This run uses the IHP SG13G2 PDK with a modified .lib file. The gates' delay, capacitance and power values were changed, so the results differ from those of the original IHP SG13G2. The other PDK files (.lef, .gds, wire RC) are unchanged.

**src/rtl/hazard_unit_mc_if.sv**
```systemverilog
`default_nettype none
// ============================================================================
//  Module   : hazard_unit_mc_if
//  Brief    : Pipeline <-> hazard unit signal bundle (operands, dests, selects)
//  Revision : 1.0
// ============================================================================
interface hazard_unit_mc_if #(
    parameter int NREAD = 2,
    parameter int AW    = 5,
    parameter int PCW   = 32
);
    logic [NREAD*AW-1:0] src_d;
    logic [NREAD-1:0]    src_vld_d;
    logic [NREAD*AW-1:0] src_e;
    logic [AW-1:0]       regaddr_e;
    logic [AW-1:0]       regaddr_m;
    logic [AW-1:0]       regaddr_w;
    logic                regwrite_e;
    logic                regwrite_m;
    logic                regwrite_w;
    logic                memtoreg_e;
    logic                memtoreg_m;
    logic                branch_d;
    logic                mdu_use_d;
    logic                mdu_start_e;
    logic                mdu_div_e;
    logic [2*NREAD-1:0]  fwd_d;
    logic [2*NREAD-1:0]  fwd_e;
    logic                stall_pc;
    logic                stall_if_id;
    logic                flush_id_ex;
    logic                mdu_busy;
    logic                mdu_err;
    logic [PCW-1:0]      stall_cnt;

    modport master (
        output src_d, src_vld_d, src_e, regaddr_e, regaddr_m, regaddr_w,
               regwrite_e, regwrite_m, regwrite_w, memtoreg_e, memtoreg_m,
               branch_d, mdu_use_d, mdu_start_e, mdu_div_e,
        input  fwd_d, fwd_e, stall_pc, stall_if_id, flush_id_ex,
               mdu_busy, mdu_err, stall_cnt
    );

    modport slave (
        input  src_d, src_vld_d, src_e, regaddr_e, regaddr_m, regaddr_w,
               regwrite_e, regwrite_m, regwrite_w, memtoreg_e, memtoreg_m,
               branch_d, mdu_use_d, mdu_start_e, mdu_div_e,
        output fwd_d, fwd_e, stall_pc, stall_if_id, flush_id_ex,
               mdu_busy, mdu_err, stall_cnt
    );
endinterface
`default_nettype wire

```
**src/rtl/hazard_unit_mc.sv**
```systemverilog
`default_nettype none
// ============================================================================
//  Module   : hazard_unit_mc
//  Brief    : 5-stage MIPS forwarding selects, load/branch/MDU stalls, counters
//  Revision : 1.0
// ============================================================================
module hazard_unit_mc #(
    parameter int NREAD   = 2,
    parameter int AW      = 5,
    parameter int MUL_CYC = 5,
    parameter int DIV_CYC = 10,
    parameter int PCW     = 32
) (
    input  wire logic          clk,
    input  wire logic          rst_n,
    hazard_unit_mc_if.slave    hif
);
    localparam logic [7:0] c_mul_cyc = 8'(MUL_CYC);
    localparam logic [7:0] c_div_cyc = 8'(DIV_CYC);

    logic [2*NREAD-1:0] w_fwd_d;
    logic [2*NREAD-1:0] w_fwd_e;
    logic [NREAD-1:0]   w_match_e;
    logic [NREAD-1:0]   w_match_m;
    logic               w_load_use;
    logic               w_br_haz;
    logic               w_mdu_haz;
    logic               w_stall;
    logic [7:0]         r_cnt;
    logic               r_err;
    logic [PCW-1:0]     r_stall_cnt;

    // MEM beats WB; register 0 is never forwarded
    for (genvar i = 0; i < NREAD; i++) begin : g_op
        logic [AW-1:0] w_sd;
        logic [AW-1:0] w_se;
        assign w_sd = hif.src_d[i*AW +: AW];
        assign w_se = hif.src_e[i*AW +: AW];

        assign w_fwd_d[2*i +: 2] =
            (w_sd == '0)                                  ? 2'b00 :
            (hif.regwrite_m && (w_sd == hif.regaddr_m))   ? 2'b01 :
            (hif.regwrite_w && (w_sd == hif.regaddr_w))   ? 2'b10 : 2'b00;
        assign w_fwd_e[2*i +: 2] =
            (w_se == '0)                                  ? 2'b00 :
            (hif.regwrite_m && (w_se == hif.regaddr_m))   ? 2'b01 :
            (hif.regwrite_w && (w_se == hif.regaddr_w))   ? 2'b10 : 2'b00;

        assign w_match_e[i] = hif.src_vld_d[i] && (w_sd != '0) && (w_sd == hif.regaddr_e);
        assign w_match_m[i] = hif.src_vld_d[i] && (w_sd != '0) && (w_sd == hif.regaddr_m);
    end

    assign w_load_use = hif.memtoreg_e && hif.regwrite_e && (|w_match_e);
    assign w_br_haz   = hif.branch_d &&
                        ((hif.regwrite_e && (|w_match_e)) ||
                         (hif.memtoreg_m && hif.regwrite_m && (|w_match_m)));
    assign w_mdu_haz  = hif.mdu_use_d && ((r_cnt != 8'd0) || hif.mdu_start_e);

    // Everything combinational is forced quiet while reset is held
    assign w_stall         = rst_n && (w_load_use || w_br_haz || w_mdu_haz);
    assign hif.fwd_d       = rst_n ? w_fwd_d : '0;
    assign hif.fwd_e       = rst_n ? w_fwd_e : '0;
    assign hif.stall_pc    = w_stall;
    assign hif.stall_if_id = w_stall;
    assign hif.flush_id_ex = w_stall;
    assign hif.mdu_busy    = (r_cnt != 8'd0);
    assign hif.mdu_err     = r_err;
    assign hif.stall_cnt   = r_stall_cnt;

    // A start while busy is dropped; the running operation keeps its timing
    always_ff @(posedge clk) begin
        if (!rst_n) begin
            r_cnt <= 8'd0;
            r_err <= 1'b0;
        end else begin
            if (hif.mdu_start_e && (r_cnt == 8'd0))
                r_cnt <= hif.mdu_div_e ? c_div_cyc : c_mul_cyc;
            else if (r_cnt != 8'd0)
                r_cnt <= r_cnt - 8'd1;
            if (hif.mdu_start_e && (r_cnt != 8'd0))
                r_err <= 1'b1;
        end
    end

    always_ff @(posedge clk) begin
        if (!rst_n)
            r_stall_cnt <= '0;
        else if (w_stall && !(&r_stall_cnt))
            r_stall_cnt <= r_stall_cnt + PCW'(1);
    end
endmodule
`default_nettype wire

```
**src/flat_wrapper.sv**
```systemverilog
// flat-port wrapper written by rule: the top's interface ports become plain ports
module hazard_unit_mc_flat 
#(
    parameter int NREAD   = 2,
    parameter int AW      = 5,
    parameter int MUL_CYC = 5,
    parameter int DIV_CYC = 10,
    parameter int PCW     = 32
)
  (clk, rst_n, hif_src_d, hif_src_vld_d, hif_src_e, hif_regaddr_e, hif_regaddr_m, hif_regaddr_w, hif_regwrite_e, hif_regwrite_m, hif_regwrite_w, hif_memtoreg_e, hif_memtoreg_m, hif_branch_d, hif_mdu_use_d, hif_mdu_start_e, hif_mdu_div_e, hif_fwd_d, hif_fwd_e, hif_stall_pc, hif_stall_if_id, hif_flush_id_ex, hif_mdu_busy, hif_mdu_err, hif_stall_cnt);
  hazard_unit_mc_if #(.NREAD(NREAD), .AW(AW), .PCW(PCW)) hif_i ();
  input  wire logic clk;
  input  wire logic rst_n;
  input wire logic [$bits(hif_i.src_d)-1:0] hif_src_d;
  input wire logic [$bits(hif_i.src_vld_d)-1:0] hif_src_vld_d;
  input wire logic [$bits(hif_i.src_e)-1:0] hif_src_e;
  input wire logic [$bits(hif_i.regaddr_e)-1:0] hif_regaddr_e;
  input wire logic [$bits(hif_i.regaddr_m)-1:0] hif_regaddr_m;
  input wire logic [$bits(hif_i.regaddr_w)-1:0] hif_regaddr_w;
  input wire logic [$bits(hif_i.regwrite_e)-1:0] hif_regwrite_e;
  input wire logic [$bits(hif_i.regwrite_m)-1:0] hif_regwrite_m;
  input wire logic [$bits(hif_i.regwrite_w)-1:0] hif_regwrite_w;
  input wire logic [$bits(hif_i.memtoreg_e)-1:0] hif_memtoreg_e;
  input wire logic [$bits(hif_i.memtoreg_m)-1:0] hif_memtoreg_m;
  input wire logic [$bits(hif_i.branch_d)-1:0] hif_branch_d;
  input wire logic [$bits(hif_i.mdu_use_d)-1:0] hif_mdu_use_d;
  input wire logic [$bits(hif_i.mdu_start_e)-1:0] hif_mdu_start_e;
  input wire logic [$bits(hif_i.mdu_div_e)-1:0] hif_mdu_div_e;
  output wire logic [$bits(hif_i.fwd_d)-1:0] hif_fwd_d;
  output wire logic [$bits(hif_i.fwd_e)-1:0] hif_fwd_e;
  output wire logic [$bits(hif_i.stall_pc)-1:0] hif_stall_pc;
  output wire logic [$bits(hif_i.stall_if_id)-1:0] hif_stall_if_id;
  output wire logic [$bits(hif_i.flush_id_ex)-1:0] hif_flush_id_ex;
  output wire logic [$bits(hif_i.mdu_busy)-1:0] hif_mdu_busy;
  output wire logic [$bits(hif_i.mdu_err)-1:0] hif_mdu_err;
  output wire logic [$bits(hif_i.stall_cnt)-1:0] hif_stall_cnt;
  assign hif_i.src_d = hif_src_d;
  assign hif_i.src_vld_d = hif_src_vld_d;
  assign hif_i.src_e = hif_src_e;
  assign hif_i.regaddr_e = hif_regaddr_e;
  assign hif_i.regaddr_m = hif_regaddr_m;
  assign hif_i.regaddr_w = hif_regaddr_w;
  assign hif_i.regwrite_e = hif_regwrite_e;
  assign hif_i.regwrite_m = hif_regwrite_m;
  assign hif_i.regwrite_w = hif_regwrite_w;
  assign hif_i.memtoreg_e = hif_memtoreg_e;
  assign hif_i.memtoreg_m = hif_memtoreg_m;
  assign hif_i.branch_d = hif_branch_d;
  assign hif_i.mdu_use_d = hif_mdu_use_d;
  assign hif_i.mdu_start_e = hif_mdu_start_e;
  assign hif_i.mdu_div_e = hif_mdu_div_e;
  assign hif_fwd_d = hif_i.fwd_d;
  assign hif_fwd_e = hif_i.fwd_e;
  assign hif_stall_pc = hif_i.stall_pc;
  assign hif_stall_if_id = hif_i.stall_if_id;
  assign hif_flush_id_ex = hif_i.flush_id_ex;
  assign hif_mdu_busy = hif_i.mdu_busy;
  assign hif_mdu_err = hif_i.mdu_err;
  assign hif_stall_cnt = hif_i.stall_cnt;
  hazard_unit_mc #(.NREAD(NREAD), .AW(AW), .MUL_CYC(MUL_CYC), .DIV_CYC(DIV_CYC), .PCW(PCW)) u_core (.clk(clk), .rst_n(rst_n), .hif(hif_i));
endmodule
```
**config.mk**
```make
export PLATFORM = ihp-sg13g2
export DESIGN_NAME = hazard_unit_mc_flat
export DESIGN_NICKNAME = d
export VERILOG_FILES = /design/src/rtl/hazard_unit_mc_if.sv /design/src/rtl/hazard_unit_mc.sv /design/src/flat_wrapper.sv
export SDC_FILE = /design/constraint.sdc
export NUM_CORES = 1
export LEC_CHECK = 0
export ABC_AREA = 1
export BUFFER_PORTS_ARGS = -buffer_cell sg13g2_buf_4
export CAP_MARGIN = 0
export CORE_UTILIZATION = 40
export CTS_BUF_LIST = sg13g2_buf_2 sg13g2_buf_4 sg13g2_buf_8
export DETAILED_ROUTE_END_ITERATION = 10
export GPL_ROUTABILITY_DRIVEN = 0
export LIB_FILES = /design/modified/sg13g2_stdcell_typ_1p20V_25C.lib
export PLACE_DENSITY = 0.6
export SLEW_MARGIN = 20
export SYNTH_ARGS = -nofsm -noshare
export SYNTH_HDL_FRONTEND = slang
export SYNTH_SLANG_ARGS = --single-unit
```
**constraint.sdc**
```tcl
create_clock -name clk -period 1.9 [get_ports clk]
set_input_delay 0.19 -clock clk [delete_from_list [all_inputs] [get_ports clk]]
set_output_delay 0.19 -clock clk [all_outputs]
set_load 0.1 [all_outputs]
```
**ihp-sg13g2_excerpts/config.mk**
```make
# Excerpt of ihp-sg13g2/config.mk
# The design's config.mk overrides what is set with ?=.
export DONT_USE_CELLS += \
sg13g2_lgcp_1 \
sg13g2_sighold \
sg13g2_slgcp_1 \
sg13g2_dfrbp_2
export IO_PLACER_V ?= Metal2
export IO_PLACER_H ?= Metal3
export CORE_MARGIN ?= 17.5
export PLACE_DENSITY ?= 0.65
export MIN_ROUTING_LAYER    ?= Metal2
export MAX_ROUTING_LAYER    ?= Metal5
```
**ihp-sg13g2_excerpts/tech.lef**
```lef
# Excerpt of ihp-sg13g2/lef/sg13g2_tech.lef
LAYER Metal2
  TYPE ROUTING ;
  DIRECTION VERTICAL ;
  PITCH 0.48 ;
  WIDTH 0.20 ;
END Metal2
LAYER Metal3
  TYPE ROUTING ;
  DIRECTION HORIZONTAL ;
  PITCH 0.42 ;
  WIDTH 0.20 ;
END Metal3
LAYER Metal4
  TYPE ROUTING ;
  DIRECTION VERTICAL ;
  PITCH 0.48 ;
  WIDTH 0.20 ;
END Metal4
LAYER Metal5
  TYPE ROUTING ;
  DIRECTION HORIZONTAL ;
  PITCH 0.42 ;
  WIDTH 0.20 ;
END Metal5
# Excerpt of ihp-sg13g2/lef/sg13g2_stdcell.lef
SITE CoreSite
  CLASS CORE ;
  SIZE 0.48 BY 3.78 ;
END CoreSite
```
**ihp-sg13g2_excerpts/setRC.tcl**
```tcl
# Excerpt of ihp-sg13g2/setRC.tcl
# kohm/um and pF/um, for estimates until the routed wires are extracted.
set_layer_rc -layer Metal2 -resistance 2.53519E-03 -capacitance 1.69121E-04
set_layer_rc -layer Metal3 -resistance 1.54329E-03 -capacitance 1.82832E-04
set_layer_rc -layer Metal4 -resistance 6.31424E-04 -capacitance 1.66454E-04
set_layer_rc -layer Metal5 -resistance 6.84051E-04 -capacitance 8.57431E-05
set_wire_rc -signal -resistance 2.07259E-03 -capacitance 1.73072E-04
set_wire_rc -clock -resistance 2.48603E-03 -capacitance 1.44812E-04
```
**ihp-sg13g2_excerpts/modified/cells.lib**
```liberty
/* modified .lib: these are not the original PDK's values */
/* Excerpt of the modified library that the flow read. It holds, for a selection of cell families,
   the type with the most instances after synthesis. It also covers part of the worst setup path
   after synthesis. Delay tables are given for some arcs of that path, cut to the rows and columns
   near its slews and loads. Of an arc's conditions, only those that set its delay on the path are
   kept. Further tables are examples, with their first few index points only. Other cells,
   attributes and tables are omitted. */
/* /design/modified/sg13g2_stdcell_typ_1p20V_25C.lib (modified) */
library (sg13g2_stdcell_typ_1p20V_25C) {
  delay_model : table_lookup;
  capacitive_load_unit (1,pf);
  leakage_power_unit : "1pW";
  time_unit : "1ns";
  voltage_unit : "1V";
  nom_voltage : 1.2;
  power_lut_template (POWER_7x7ds1) {
    variable_1 : input_transition_time;
    variable_2 : total_output_net_capacitance;
  }
  lu_table_template (TIMING_DELAY_7x7ds1) {
    variable_1 : input_net_transition;
    variable_2 : total_output_net_capacitance;
  }
  power_lut_template (passive_POWER_7x1ds1) {
    variable_1 : input_transition_time;
  }
  cell (sg13g2_a21o_1) {
    area : 12.7008;
    pin (X) {
      direction : "output";
      function : "((A1*A2)+B1)";
      timing () {
        related_pin : "A2";
        timing_sense : positive_unate;
        timing_type : combinational;
        when : "!B1";
        cell_rise (TIMING_DELAY_7x7ds1) {
          index_1 ("0.0186, 0.0966, 0.174");
          index_2 ("0.001, 0.0234");
          values ( \
            "0.0872316, 0.159936", \
            "0.121448, 0.19459", \
            "0.146436, 0.220705" \
          );
        }
      }
    }
    pin (A1) {
      direction : "input";
      capacitance : 0.00282628;
    }
    pin (A2) {
      direction : "input";
      capacitance : 0.00291963;
    }
    pin (B1) {
      direction : "input";
      capacitance : 0.0027369;
    }
  }
  cell (sg13g2_a21oi_1) {
    area : 9.072;
    cell_leakage_power : 107.608;
    pin (Y) {
      direction : "output";
      function : "!((A1*A2)+B1)";
    }
    pin (A1) {
      direction : "input";
      capacitance : 0.00313448;
    }
    pin (A2) {
      direction : "input";
      capacitance : 0.00317147;
    }
    pin (B1) {
      direction : "input";
      capacitance : 0.00299342;
    }
  }
  cell (sg13g2_and3_1) {
    area : 12.7008;
    cell_leakage_power : 124.663;
    pin (X) {
      direction : "output";
      function : "(A*B*C)";
      timing () {
        related_pin : "A";
        timing_sense : positive_unate;
        timing_type : combinational;
        cell_rise (TIMING_DELAY_7x7ds1) {
          index_1 ("0.0186, 0.0966");
          index_2 ("0.001, 0.0234");
          values ( \
            "0.0611323, 0.112545", \
            "0.082756, 0.134516" \
          );
        }
      }
    }
    pin (A) {
      direction : "input";
      capacitance : 0.00207929;
    }
    pin (B) {
      direction : "input";
      capacitance : 0.00206182;
    }
    pin (C) {
      direction : "input";
      capacitance : 0.00206843;
    }
  }
  cell (sg13g2_buf_1) {
    area : 7.2576;
    cell_leakage_power : 70.6029;
    pin (X) {
      direction : "output";
      function : "A";
      timing () {
        related_pin : "A";
        timing_sense : positive_unate;
        timing_type : combinational;
        cell_fall (TIMING_DELAY_7x7ds1) {
          index_1 ("0.0186, 0.0966, 0.174, 0.3294, 0.6408, 1.263");
          index_2 ("0.0648, 0.108, 0.18");
          values ( \
            "0.17815, 0.26357, 0.4057", \
            "0.208727, 0.294158, 0.437539", \
            "0.227942, 0.313339, 0.455577", \
            "0.255616, 0.341041, 0.483475", \
            "0.293513, 0.37864, 0.520709", \
            "0.344497, 0.429517, 0.571124" \
          );
        }
      }
    }
    pin (A) {
      direction : "input";
      capacitance : 0.00174281;
    }
  }
  cell (sg13g2_dfrbpq_1) {
    area : 48.9888;
    cell_leakage_power : 403.308;
    pin (Q) {
      direction : "output";
      function : "IQ";
      timing () {
        related_pin : "CLK";
        timing_sense : non_unate;
        timing_type : rising_edge;
        cell_fall (TIMING_DELAY_7x7ds1) {
          index_1 ("0.0186, 0.0966");
          index_2 ("0.001, 0.0234");
          values ( \
            "0.106457, 0.144291", \
            "0.132407, 0.170329" \
          );
        }
      }
    }
    pin (CLK) {
      direction : "input";
      capacitance : 0.00227114;
      internal_power () {
        rise_power (passive_POWER_7x1ds1) {
          index_1 ("0.0186, 0.0966");
          values ( \
            "0.0124829, 0.0120464" \
          );
        }
      }
    }
    pin (D) {
      direction : "input";
      capacitance : 0.00116409;
    }
    pin (RESET_B) {
      direction : "input";
      capacitance : 0.00417106;
    }
    ff (IQ,IQN) {
      clear : "RESET_B'";
      clocked_on : "CLK";
      next_state : "D";
    }
  }
  cell (sg13g2_inv_1) {
    area : 5.4432;
    cell_leakage_power : 37.8019;
    pin (Y) {
      direction : "output";
      function : "!(A)";
      timing () {
        related_pin : "A";
        timing_sense : negative_unate;
        timing_type : combinational;
        cell_fall (TIMING_DELAY_7x7ds1) {
          index_1 ("0.0186, 0.0966");
          index_2 ("0.001, 0.0234, 0.039, 0.0648, 0.108, 0.18, 0.3");
          values ( \
            "0.0143163, 0.0519467, 0.0767578, 0.117739, 0.186363, 0.300718, 0.491321", \
            "0.0285726, 0.084852, 0.111947, 0.153835, 0.222484, 0.336767, 0.527338" \
          );
        }
      }
    }
    pin (A) {
      direction : "input";
      capacitance : 0.00203589;
    }
  }
  cell (sg13g2_nand2_1) {
    area : 7.2576;
    cell_leakage_power : 73.9335;
    pin (Y) {
      direction : "output";
      function : "!(A*B)";
      timing () {
        related_pin : "A";
        timing_sense : negative_unate;
        timing_type : combinational;
        cell_rise (TIMING_DELAY_7x7ds1) {
          index_1 ("0.0186, 0.0966, 0.174");
          index_2 ("0.001, 0.0234");
          values ( \
            "0.0159026, 0.0608022", \
            "0.0305939, 0.0906591", \
            "0.0379255, 0.114316" \
          );
        }
      }
      internal_power () {
        related_pin : "B";
        rise_power (POWER_7x7ds1) {
          index_1 ("0.0186, 0.0966");
          index_2 ("0.001, 0.0234, 0.039");
          values ( \
            "0.00333758, 0.00359002, 0.00354779", \
            "0.00307656, 0.0033571, 0.003366" \
          );
        }
      }
    }
    pin (A) {
      direction : "input";
      capacitance : 0.00259734;
    }
    pin (B) {
      direction : "input";
      capacitance : 0.00268031;
    }
  }
  cell (sg13g2_nor2_1) {
    area : 7.2576;
    cell_leakage_power : 52.2418;
    pin (Y) {
      direction : "output";
      function : "!(A+B)";
      timing () {
        related_pin : "B";
        timing_sense : negative_unate;
        timing_type : combinational;
        cell_rise (TIMING_DELAY_7x7ds1) {
          index_1 ("0.0186, 0.0966, 0.174, 0.3294");
          index_2 ("0.001, 0.0234, 0.039");
          values ( \
            "0.0333171, 0.157811, 0.242498", \
            "0.0548192, 0.190997, 0.275778", \
            "0.0664337, 0.222262, 0.308253", \
            "0.0822844, 0.277174, 0.372056" \
          );
        }
      }
    }
    pin (A) {
      direction : "input";
      capacitance : 0.00215888;
    }
    pin (B) {
      direction : "input";
      capacitance : 0.00207253;
    }
  }
  cell (sg13g2_o21ai_1) {
    area : 9.072;
    cell_leakage_power : 84.8488;
    pin (Y) {
      direction : "output";
      function : "!((A1+A2)*B1)";
      timing () {
        related_pin : "A1";
        timing_sense : negative_unate;
        timing_type : combinational;
        cell_rise (TIMING_DELAY_7x7ds1) {
          index_1 ("0.0186, 0.0966");
          index_2 ("0.001, 0.0234");
          values ( \
            "0.0507995, 0.169957", \
            "0.0724647, 0.194584" \
          );
        }
      }
    }
    pin (A1) {
      direction : "input";
      capacitance : 0.00262981;
    }
    pin (A2) {
      direction : "input";
      capacitance : 0.00260567;
    }
    pin (B1) {
      direction : "input";
      capacitance : 0.00250351;
    }
  }
  cell (sg13g2_or4_1) {
    area : 14.5152;
    cell_leakage_power : 64.5367;
    pin (X) {
      direction : "output";
      function : "(A+B+C+D)";
      timing () {
        related_pin : "A";
        timing_sense : positive_unate;
        timing_type : combinational;
        cell_rise (TIMING_DELAY_7x7ds1) {
          index_1 ("0.0186, 0.0966");
          index_2 ("0.001, 0.0234, 0.039");
          values ( \
            "0.052689, 0.107009, 0.141473", \
            "0.0862914, 0.140492, 0.174968" \
          );
        }
      }
    }
    pin (A) {
      direction : "input";
      capacitance : 0.00243258;
    }
    pin (B) {
      direction : "input";
      capacitance : 0.00234732;
    }
    pin (C) {
      direction : "input";
      capacitance : 0.00231653;
    }
    pin (D) {
      direction : "input";
      capacitance : 0.00223935;
    }
  }
  cell (sg13g2_tiehi) {
    area : 7.2576;
    cell_leakage_power : 41.8076;
    pin (L_HI) {
      direction : "output";
      function : "1";
    }
  }
  cell (sg13g2_xnor2_1) {
    area : 14.5152;
    cell_leakage_power : 169.447;
    pin (Y) {
      direction : "output";
      function : "!(A^B)";
      timing () {
        related_pin : "A";
        timing_sense : non_unate;
        timing_type : combinational;
        cell_rise (TIMING_DELAY_7x7ds1) {
          index_1 ("0.0186, 0.0966");
          index_2 ("0.001, 0.0234, 0.039");
          values ( \
            "0.0364454, 0.124898, 0.185152", \
            "0.0548983, 0.146451, 0.206949" \
          );
        }
      }
      internal_power () {
        related_pin : "B";
        rise_power (POWER_7x7ds1) {
          index_1 ("0.0186, 0.0966, 0.174");
          index_2 ("0.001, 0.0234");
          values ( \
            "0.0112956, 0.0112487", \
            "0.0108168, 0.0110407", \
            "0.0108247, 0.0110605" \
          );
        }
      }
    }
    pin (A) {
      direction : "input";
      capacitance : 0.0059591;
    }
    pin (B) {
      direction : "input";
      capacitance : 0.00539361;
    }
  }
}
```
Results with the modified .lib:
Word-level counts from Yosys, hierarchy flattened
Index checks and enable logic that the tools add are counted.

Add/subtract/negate cells: 2. Eq/ne operators: 10. Reductions and logical operators: 42. Mux-type cells: 17.

Operator list (count): 5-bit equality test (10); 32-bit by 1-bit adder with 32-bit output, second input constant (1); 32-bit AND reduction (1); 1-bit logical AND (25); 2-bit 2-to-1 mux (12); 5-bit logical NOT (4); 8-bit 2-to-1 mux (2); 4-bit 2-to-1 mux (3); 5-bit nonzero test (2); 8-bit logical NOT (1); 8-bit nonzero test (1); 8-bit by 1-bit subtractor with 8-bit output, second input constant (1); 1-bit logical OR (4); 2-bit OR reduction (2); 2-bit nonzero test (1); 1-bit logical NOT (1).

Word-level logic and storage cells: 74. Output and inout bits: 45. Register bits: 41. Input bits: 48.

Logic depth before layout (Yosys ltp)
Word-level depth: 11. Mapped depth: 21. Depth with buffers taken out: 18.

Worst setup path before layout
No wires, ideal clock.

Path kind: reg2out. Start point: register u_core.r_cnt[0]. End point: output hif_stall_if_id. Path buffers: 2. Slack: -0.017 ns. Stages on the path, launching flop included: 16. Arrival time: 1.727 ns. Cell sequence: dfrbpq_1 nor3_1 inv_1 nor2_1 nand2_1 nor3_1 inv_1 nor2_1 inv_1 nor2_1 inv_1 nand2_1 a21o_1 inv_1 buf_1 buf_1.

Longest elaborated chain between the ends: 5.

RTL lines: start, declared (RTL line hazard_unit_mc.sv:29) `logic [7:0] r_cnt;`; start signal, assigned (RTL line hazard_unit_mc.sv:77) `r_cnt <= hif.mdu_div_e ? c_div_cyc : c_mul_cyc;`; start signal, assigned (RTL line hazard_unit_mc.sv:79) `r_cnt <= r_cnt - 8'd1;`; 8-bit nonzero test; named net hif_mdu_busy (RTL line flat_wrapper.sv:34) `output wire logic [$bits(hif_i.mdu_busy)-1:0] hif_mdu_busy;`; 1-bit logical OR (RTL line hazard_unit_mc.sv:57) `assign w_mdu_haz = hif.mdu_use_d && ((r_cnt != 8'd0) || hif.mdu_start_e);`; 1-bit logical AND (RTL line hazard_unit_mc.sv:57); 1-bit logical OR (RTL line hazard_unit_mc.sv:60) `assign w_stall = rst_n && (w_load_use || w_br_haz || w_mdu_haz);`; 1-bit logical AND (RTL line hazard_unit_mc.sv:60); end, declared (RTL line flat_wrapper.sv:32) `output wire logic [$bits(hif_i.stall_if_id)-1:0] hif_stall_if_id;`.

The timed path passes the listed nets, and every way through them passes these cells.

Worst setup path after layout
Start point: register u_core.r_stall_cnt[1] (netlist: u_core.hif.stall_cnt[1]). End point: register u_core.r_stall_cnt[20] (netlist: u_core.hif.stall_cnt[20]).

Longest elaborated chain between the ends: 3. Elaborated cells on any way between the ends: 4. Classes of those cells: add/sub: 1; reduce/logical: 3.

RTL lines: start, declared (RTL line hazard_unit_mc.sv:31) `logic [PCW-1:0] r_stall_cnt;`; start signal, assigned (RTL line hazard_unit_mc.sv:89) `r_stall_cnt <= r_stall_cnt + PCW'(1);`; branches (longest 3 deep; another with 32-bit by 1-bit adder with 32-bit output).

Parallel ways; which one is timed is not known. A chain may end at the register's enable or synchronous reset.

Use of the excerpt's cells after synthesis
Instances and area: inv_1 (count 84, total area 457.2 um^2); nand2_1 (count 68, total area 493.5 um^2); xnor2_1 (count 48, total area 696.7 um^2); dfrbpq_1 (count 41, total area 2008.5 um^2); buf_1 (count 29, total area 210.5 um^2); o21ai_1 (count 19, total area 172.4 um^2); nor2_1 (count 14, total area 101.6 um^2); and3_1 (count 4, total area 50.8 um^2); a21oi_1 (count 4, total area 36.3 um^2); or4_1 (count 1, total area 14.5 um^2); a21o_1 (count 1, total area 12.7 um^2); tiehi (count 1, total area 7.3 um^2); types not in the excerpt (18) (count 164, total area 1765.4 um^2); all cells (count 478, total area 6027.4 um^2).

Cell delays on the worst setup path before layout
No wires, ideal clock.

Path kind: reg2out. Launch clock arrival: 0.0000 ns.

Arcs: dfrbpq_1 (pins CLK->Q, transitions rise->fall, slew at the input 0.0000 ns, output load 0.0067 pF, cell delay 0.1099 ns, output arrival 0.1099 ns); nor3_1 (pins A->Y, transitions fall->rise, slew at the input 0.0213 ns, output load 0.0049 pF, cell delay 0.1052 ns, output arrival 0.2151 ns); inv_1 (pins A->Y, transitions rise->fall, slew at the input 0.0941 ns, output load 0.0046 pF, cell delay 0.0370 ns, output arrival 0.2521 ns); nor2_1 (pins B->Y, transitions fall->rise, slew at the input 0.0251 ns, output load 0.0108 pF, cell delay 0.0902 ns, output arrival 0.3423 ns); nand2_1 (pins A->Y, transitions rise->fall, slew at the input 0.1007 ns, output load 0.0098 pF, cell delay 0.0690 ns, output arrival 0.4113 ns); nor3_1 (pins C->Y, transitions fall->rise, slew at the input 0.0555 ns, output load 0.0021 pF, cell delay 0.0719 ns, output arrival 0.4832 ns); inv_1 (pins A->Y, transitions rise->fall, slew at the input 0.0676 ns, output load 0.0077 pF, cell delay 0.0381 ns, output arrival 0.5213 ns); nor2_1 (pins B->Y, transitions fall->rise, slew at the input 0.0280 ns, output load 0.0047 pF, cell delay 0.0568 ns, output arrival 0.5781 ns); inv_1 (pins A->Y, transitions rise->fall, slew at the input 0.0553 ns, output load 0.1097 pF, cell delay 0.2061 ns, output arrival 0.7842 ns); nor2_1 (pins B->Y, transitions fall->rise, slew at the input 0.2403 ns, output load 0.0021 pF, cell delay 0.0814 ns, output arrival 0.8656 ns); inv_1 (pins A->Y, transitions rise->fall, slew at the input 0.0688 ns, output load 0.0128 pF, cell delay 0.0497 ns, output arrival 0.9154 ns); nand2_1 (pins A->Y, transitions fall->rise, slew at the input 0.0387 ns, output load 0.0030 pF, cell delay 0.0240 ns, output arrival 0.9393 ns); a21o_1 (pins A2->X, transitions rise->rise, slew at the input 0.0185 ns, output load 0.0021 pF, cell delay 0.0907 ns, output arrival 1.0300 ns); inv_1 (pins A->Y, transitions rise->fall, slew at the input 0.0262 ns, output load 0.0231 pF, cell delay 0.0546 ns, output arrival 1.0846 ns); buf_1 (pins A->X, transitions fall->fall, slew at the input 0.0543 ns, output load 0.1269 pF, cell delay 0.3150 ns, output arrival 1.3996 ns); buf_1 (pins A->X, transitions fall->fall, slew at the input 0.3479 ns, output load 0.1000 pF, cell delay 0.3275 ns, output arrival 1.7270 ns).

Arrival time: 1.7270 ns. Data required time: 1.7100 ns. Slack: -0.0170 ns.

Results with the modified .lib:
==> flow_summary_export.csv <==
group,metric,value,unit
clock_tree,cts_made_buffers,9,
global_route,grt-busiest-layer,"Metal2",
worst_setup_path,crit_path_start_kind,"register",
synth,synth.distinct_cells,30,
synth,yosysTopAreaCellShare,33.3,%
timing,hold_violations,0,
final_layout,nets,669,
worst_setup_path,worstPathArrival,1.84,ns
worst_setup_path,r2r_slack,0.17,ns
worst_setup_path,setup.worst_path.end,"u_core.hif.stall_cnt[20]$_SDFFE_PN0P_",
drt,drtIter0Drc,112,
drt,vias,3191,
final_layout,syn_to_final_growth,28.2,%
synth,syn_avg_cell_area,12.6,um2
die,nWellTaps,0,
final_layout,fillCellCount,902,
power,p_total,0.00336,W
clock_tree,worstSkewPairLatency,0.19,ns
die,io_pins,93,
timing,whs,0.136,ns
clock_tree,cts_max_level,3,
drt,routedWlPerCell,20.6,um
die,fp.dieW,158,um
synth,yosysWarnings,1,
synth,ys_seq_elements,41,
worst_setup_path,criticalPathCategory,"register to register",
worst_setup_path,endpoint_kind,"register",
worst_setup_path,timing.rr.end,"u_core.hif.stall_cnt[20]$_SDFFE_PN0P_",
worst_setup_path,worstPathRequired,2.01,ns
global_route,grt_usage,7.14,%
power,p_leak,347,nW
worst_setup_path,crit_start,"u_core.hif.stall_cnt[1]$_SDFFE_PN0P_",
global_route,grt_max_degree,9,
worst_setup_path,reg2reg_from,"u_core.hif.stall_cnt[1]$_SDFFE_PN0P_",
final_layout,drive_above_1_share,19.3,%
clock_tree,cts_sinks,41,
global_route,grt_pass1_vias,3215,
drt,drt-total-wl,12900,um
outcome,status,"finished clean",
clock_tree,clk_pin_slew,0.04,ns
place,port_buffers,92,
timing,fin_skew,0.00721,ns
drt,dr.pass1.iters,4,
die,dieArea,24900,um2
drt,final_antenna_net_count,0,
synth,synth_area,6030,um2
global_route,grt_pass1_wl,20400,um
die,start_util,40.7,%
timing,fin_tns_setup,0,ns
timing,slew_viol_final,0,
drt,viasPerCell,5.10,
worst_hold_path,hold_class,"input port to register",
worst_hold_path,worstHoldStart,"rst_n",
die,die_h,158,um
global_route,grt.metal3_usage,11.7,%
power,peakVddDrop,6840,uV
synth,seq_area_frac_synth,33.3,%
worst_setup_path,critPathMaxFanout,5,
final_layout,utilization,52.2,%
global_route,overflow,0,
power,power.density,434,nW/um2
clock_tree,clk_path_buf_depth,2,
final_layout,fin_area,7730,um2
timing,max_freq,0.577,GHz
clock_tree,cts_tree,"built",
die,rows,32,
synth,syn_inst,478,
drt,drc,0,
clock_tree,clockRootBuffer,"buf_4",
run,cap_viol_max_count,0,
worst_setup_path,rr_worst_depth,23,
worst_hold_path,hold_depth,3,
place,place_hpwl,10500,um
global_route,grt_antenna_before_repair,0,
synth,ys_top_cells_by_area,"dfrbpq_1, xnor2_1, nand3_1",
synth,yosysTopAreaCell,"dfrbpq_1",
die,fp.coreArea,14800,um2
timing,drv_fanout,0,
timing,rsz0062_at_grt,"true",
timing,finalCriticalPeriod,1.73,ns
final_layout,num_antenna_cells,0,
timing,relSlewSlack,90.2,%
global_route,metal2_usage,17.5,%
place,placed_area,7440,um2
timing,worstMarginPinSlew,0.246,ns
global_route,metal4_usage,0,%
timing,finalCritPeriodShare,91.3,%
timing,setup_viol,0,
-- worst min path at each step --
stage and to:
2_1_floorplan u_core.r_cnt[7]$_SDFFE_PN0P_, 3_3_place_gp u_core.r_cnt[7]$_SDFFE_PN0P_, 3_5_place_dp u_core.r_cnt[7]$_SDFFE_PN0P_, 4_1_cts u_core.hif.stall_cnt[10]$_SDFFE_PN0P_, 5_1_grt u_core.hif.stall_cnt[9]$_SDFFE_PN0P_, 6_report u_core.hif.stall_cnt[10]$_SDFFE_PN0P_
-- logic make-up (layout without fill, tap and decap cells) --
logic type      after synthesis  after routing  share of synthesized area, %
buf+inv                     121            229                          13.8
xor+xnor                     62             62                          14.9
other cells                   1             41                         0.120
compound gates               27             27                          4.39
simple gates                226            226                          33.4
flops                        41             41                          33.3
-- timing repair --
item,4_1_cts,5_1_grt
setup endpoints to repair,0,32
gates resized for setup,0,6
hold buffers,0,0
setup buffers,0,14
-- routing by layer --
metal	part of all wire [%]	wire, um
Metal2	53	6830
Metal5	0	0
Metal3	45	5800
Metal4	2.2	289
-- cells in the final DEF, fill, tap and decap left out, types with 20 or more instances in the layout --
cell type | Yosys | layout
buf_4 | 5 | 101
inv_1 | 84 | 91
nand3_1 | 63 | 63
dfrbpq_1 | 41 | 40
nand2_1 | 68 | 68
nand2b_1 | 20 | 20
xnor2_1 | 48 | 48
buf_1 | 29 | 33
tiehi | 1 | 41
-- flip-flops by register name (all words and copies together) (netlist names) --
register	flops
u_core.hif.stall_cnt	32
u_core.r_cnt	8
u_core.hif.mdu_err	1
-- through the flow --
stage,setup slack [ns],cells
final,0.166,626
after global routing,-0.0137,626
after CTS,0.0961,612
after detailed placement,0.124,596
after global placement,0.222,596
after floorplan,-0.0170,518
-- worst max-delay path, stage by stage, from the launching register on --
cell and delay [ns]:
dfrbpq_1 0.16, nand2_2 0.04, inv_1 0.02, nand4_1 0.08, nor2_2 0.07, nand4_1 0.11
nor2_2 0.10, nand4_1 0.09, nor2_2 0.07, nand4_1 0.13, buf_1 0.09, buf_1 0.06
buf_1 0.06, buf_1 0.06, buf_1 0.05, buf_1 0.05, buf_1 0.05, buf_1 0.05
buf_1 0.05, buf_1 0.05, nor2_1 0.05, o21ai_1 0.05, nand3_1 0.03, nor2b_1 0.08
-- synth_stat cells --
master / number
nor3_1: 9
a21o_1: 1
nand4_1: 19
dfrbpq_1: 41
inv_1: 84
nor2b_2: 6
nand3b_1: 1
nor4_1: 7
xor2_1: 14
and2_1: 1
nand2_2: 2
or4_1: 1
a221oi_1: 3
nor2b_1: 4
nor2_1: 14
buf_4: 5
nor2_2: 5
nand2b_1: 20
buf_16: 1
buf_8: 2
and3_1: 4
or2_1: 1
nor3_2: 1
nand2_1: 68
buf_1: 29
xnor2_1: 48
o21ai_1: 19
tiehi: 1
nand3_1: 63
a21oi_1: 4
-- report_power, final --
part | switching (W) | internal (W)
clock | 0.000192 | 0.000295
combinational | 0.000672 | 0.000590
sequential | 0.0000670 | 0.00154
total | 0.000931 | 0.00242
-- final cells by class --
class / instances / area [um2] / area share, %
Multi-Input combinational cell: 315 / 3180 / 41.2
Sequential cell: 41 / 2010 / 26.0
Timing Repair Buffer: 129 / 1610 / 20.8
Inverter: 84 / 457 / 5.92
Tie cell: 41 / 298 / 3.85
Clock buffer: 9 / 131 / 1.69
Clock inverter: 7 / 38.1 / 0.493
Power figures use the tool's default switching activity.
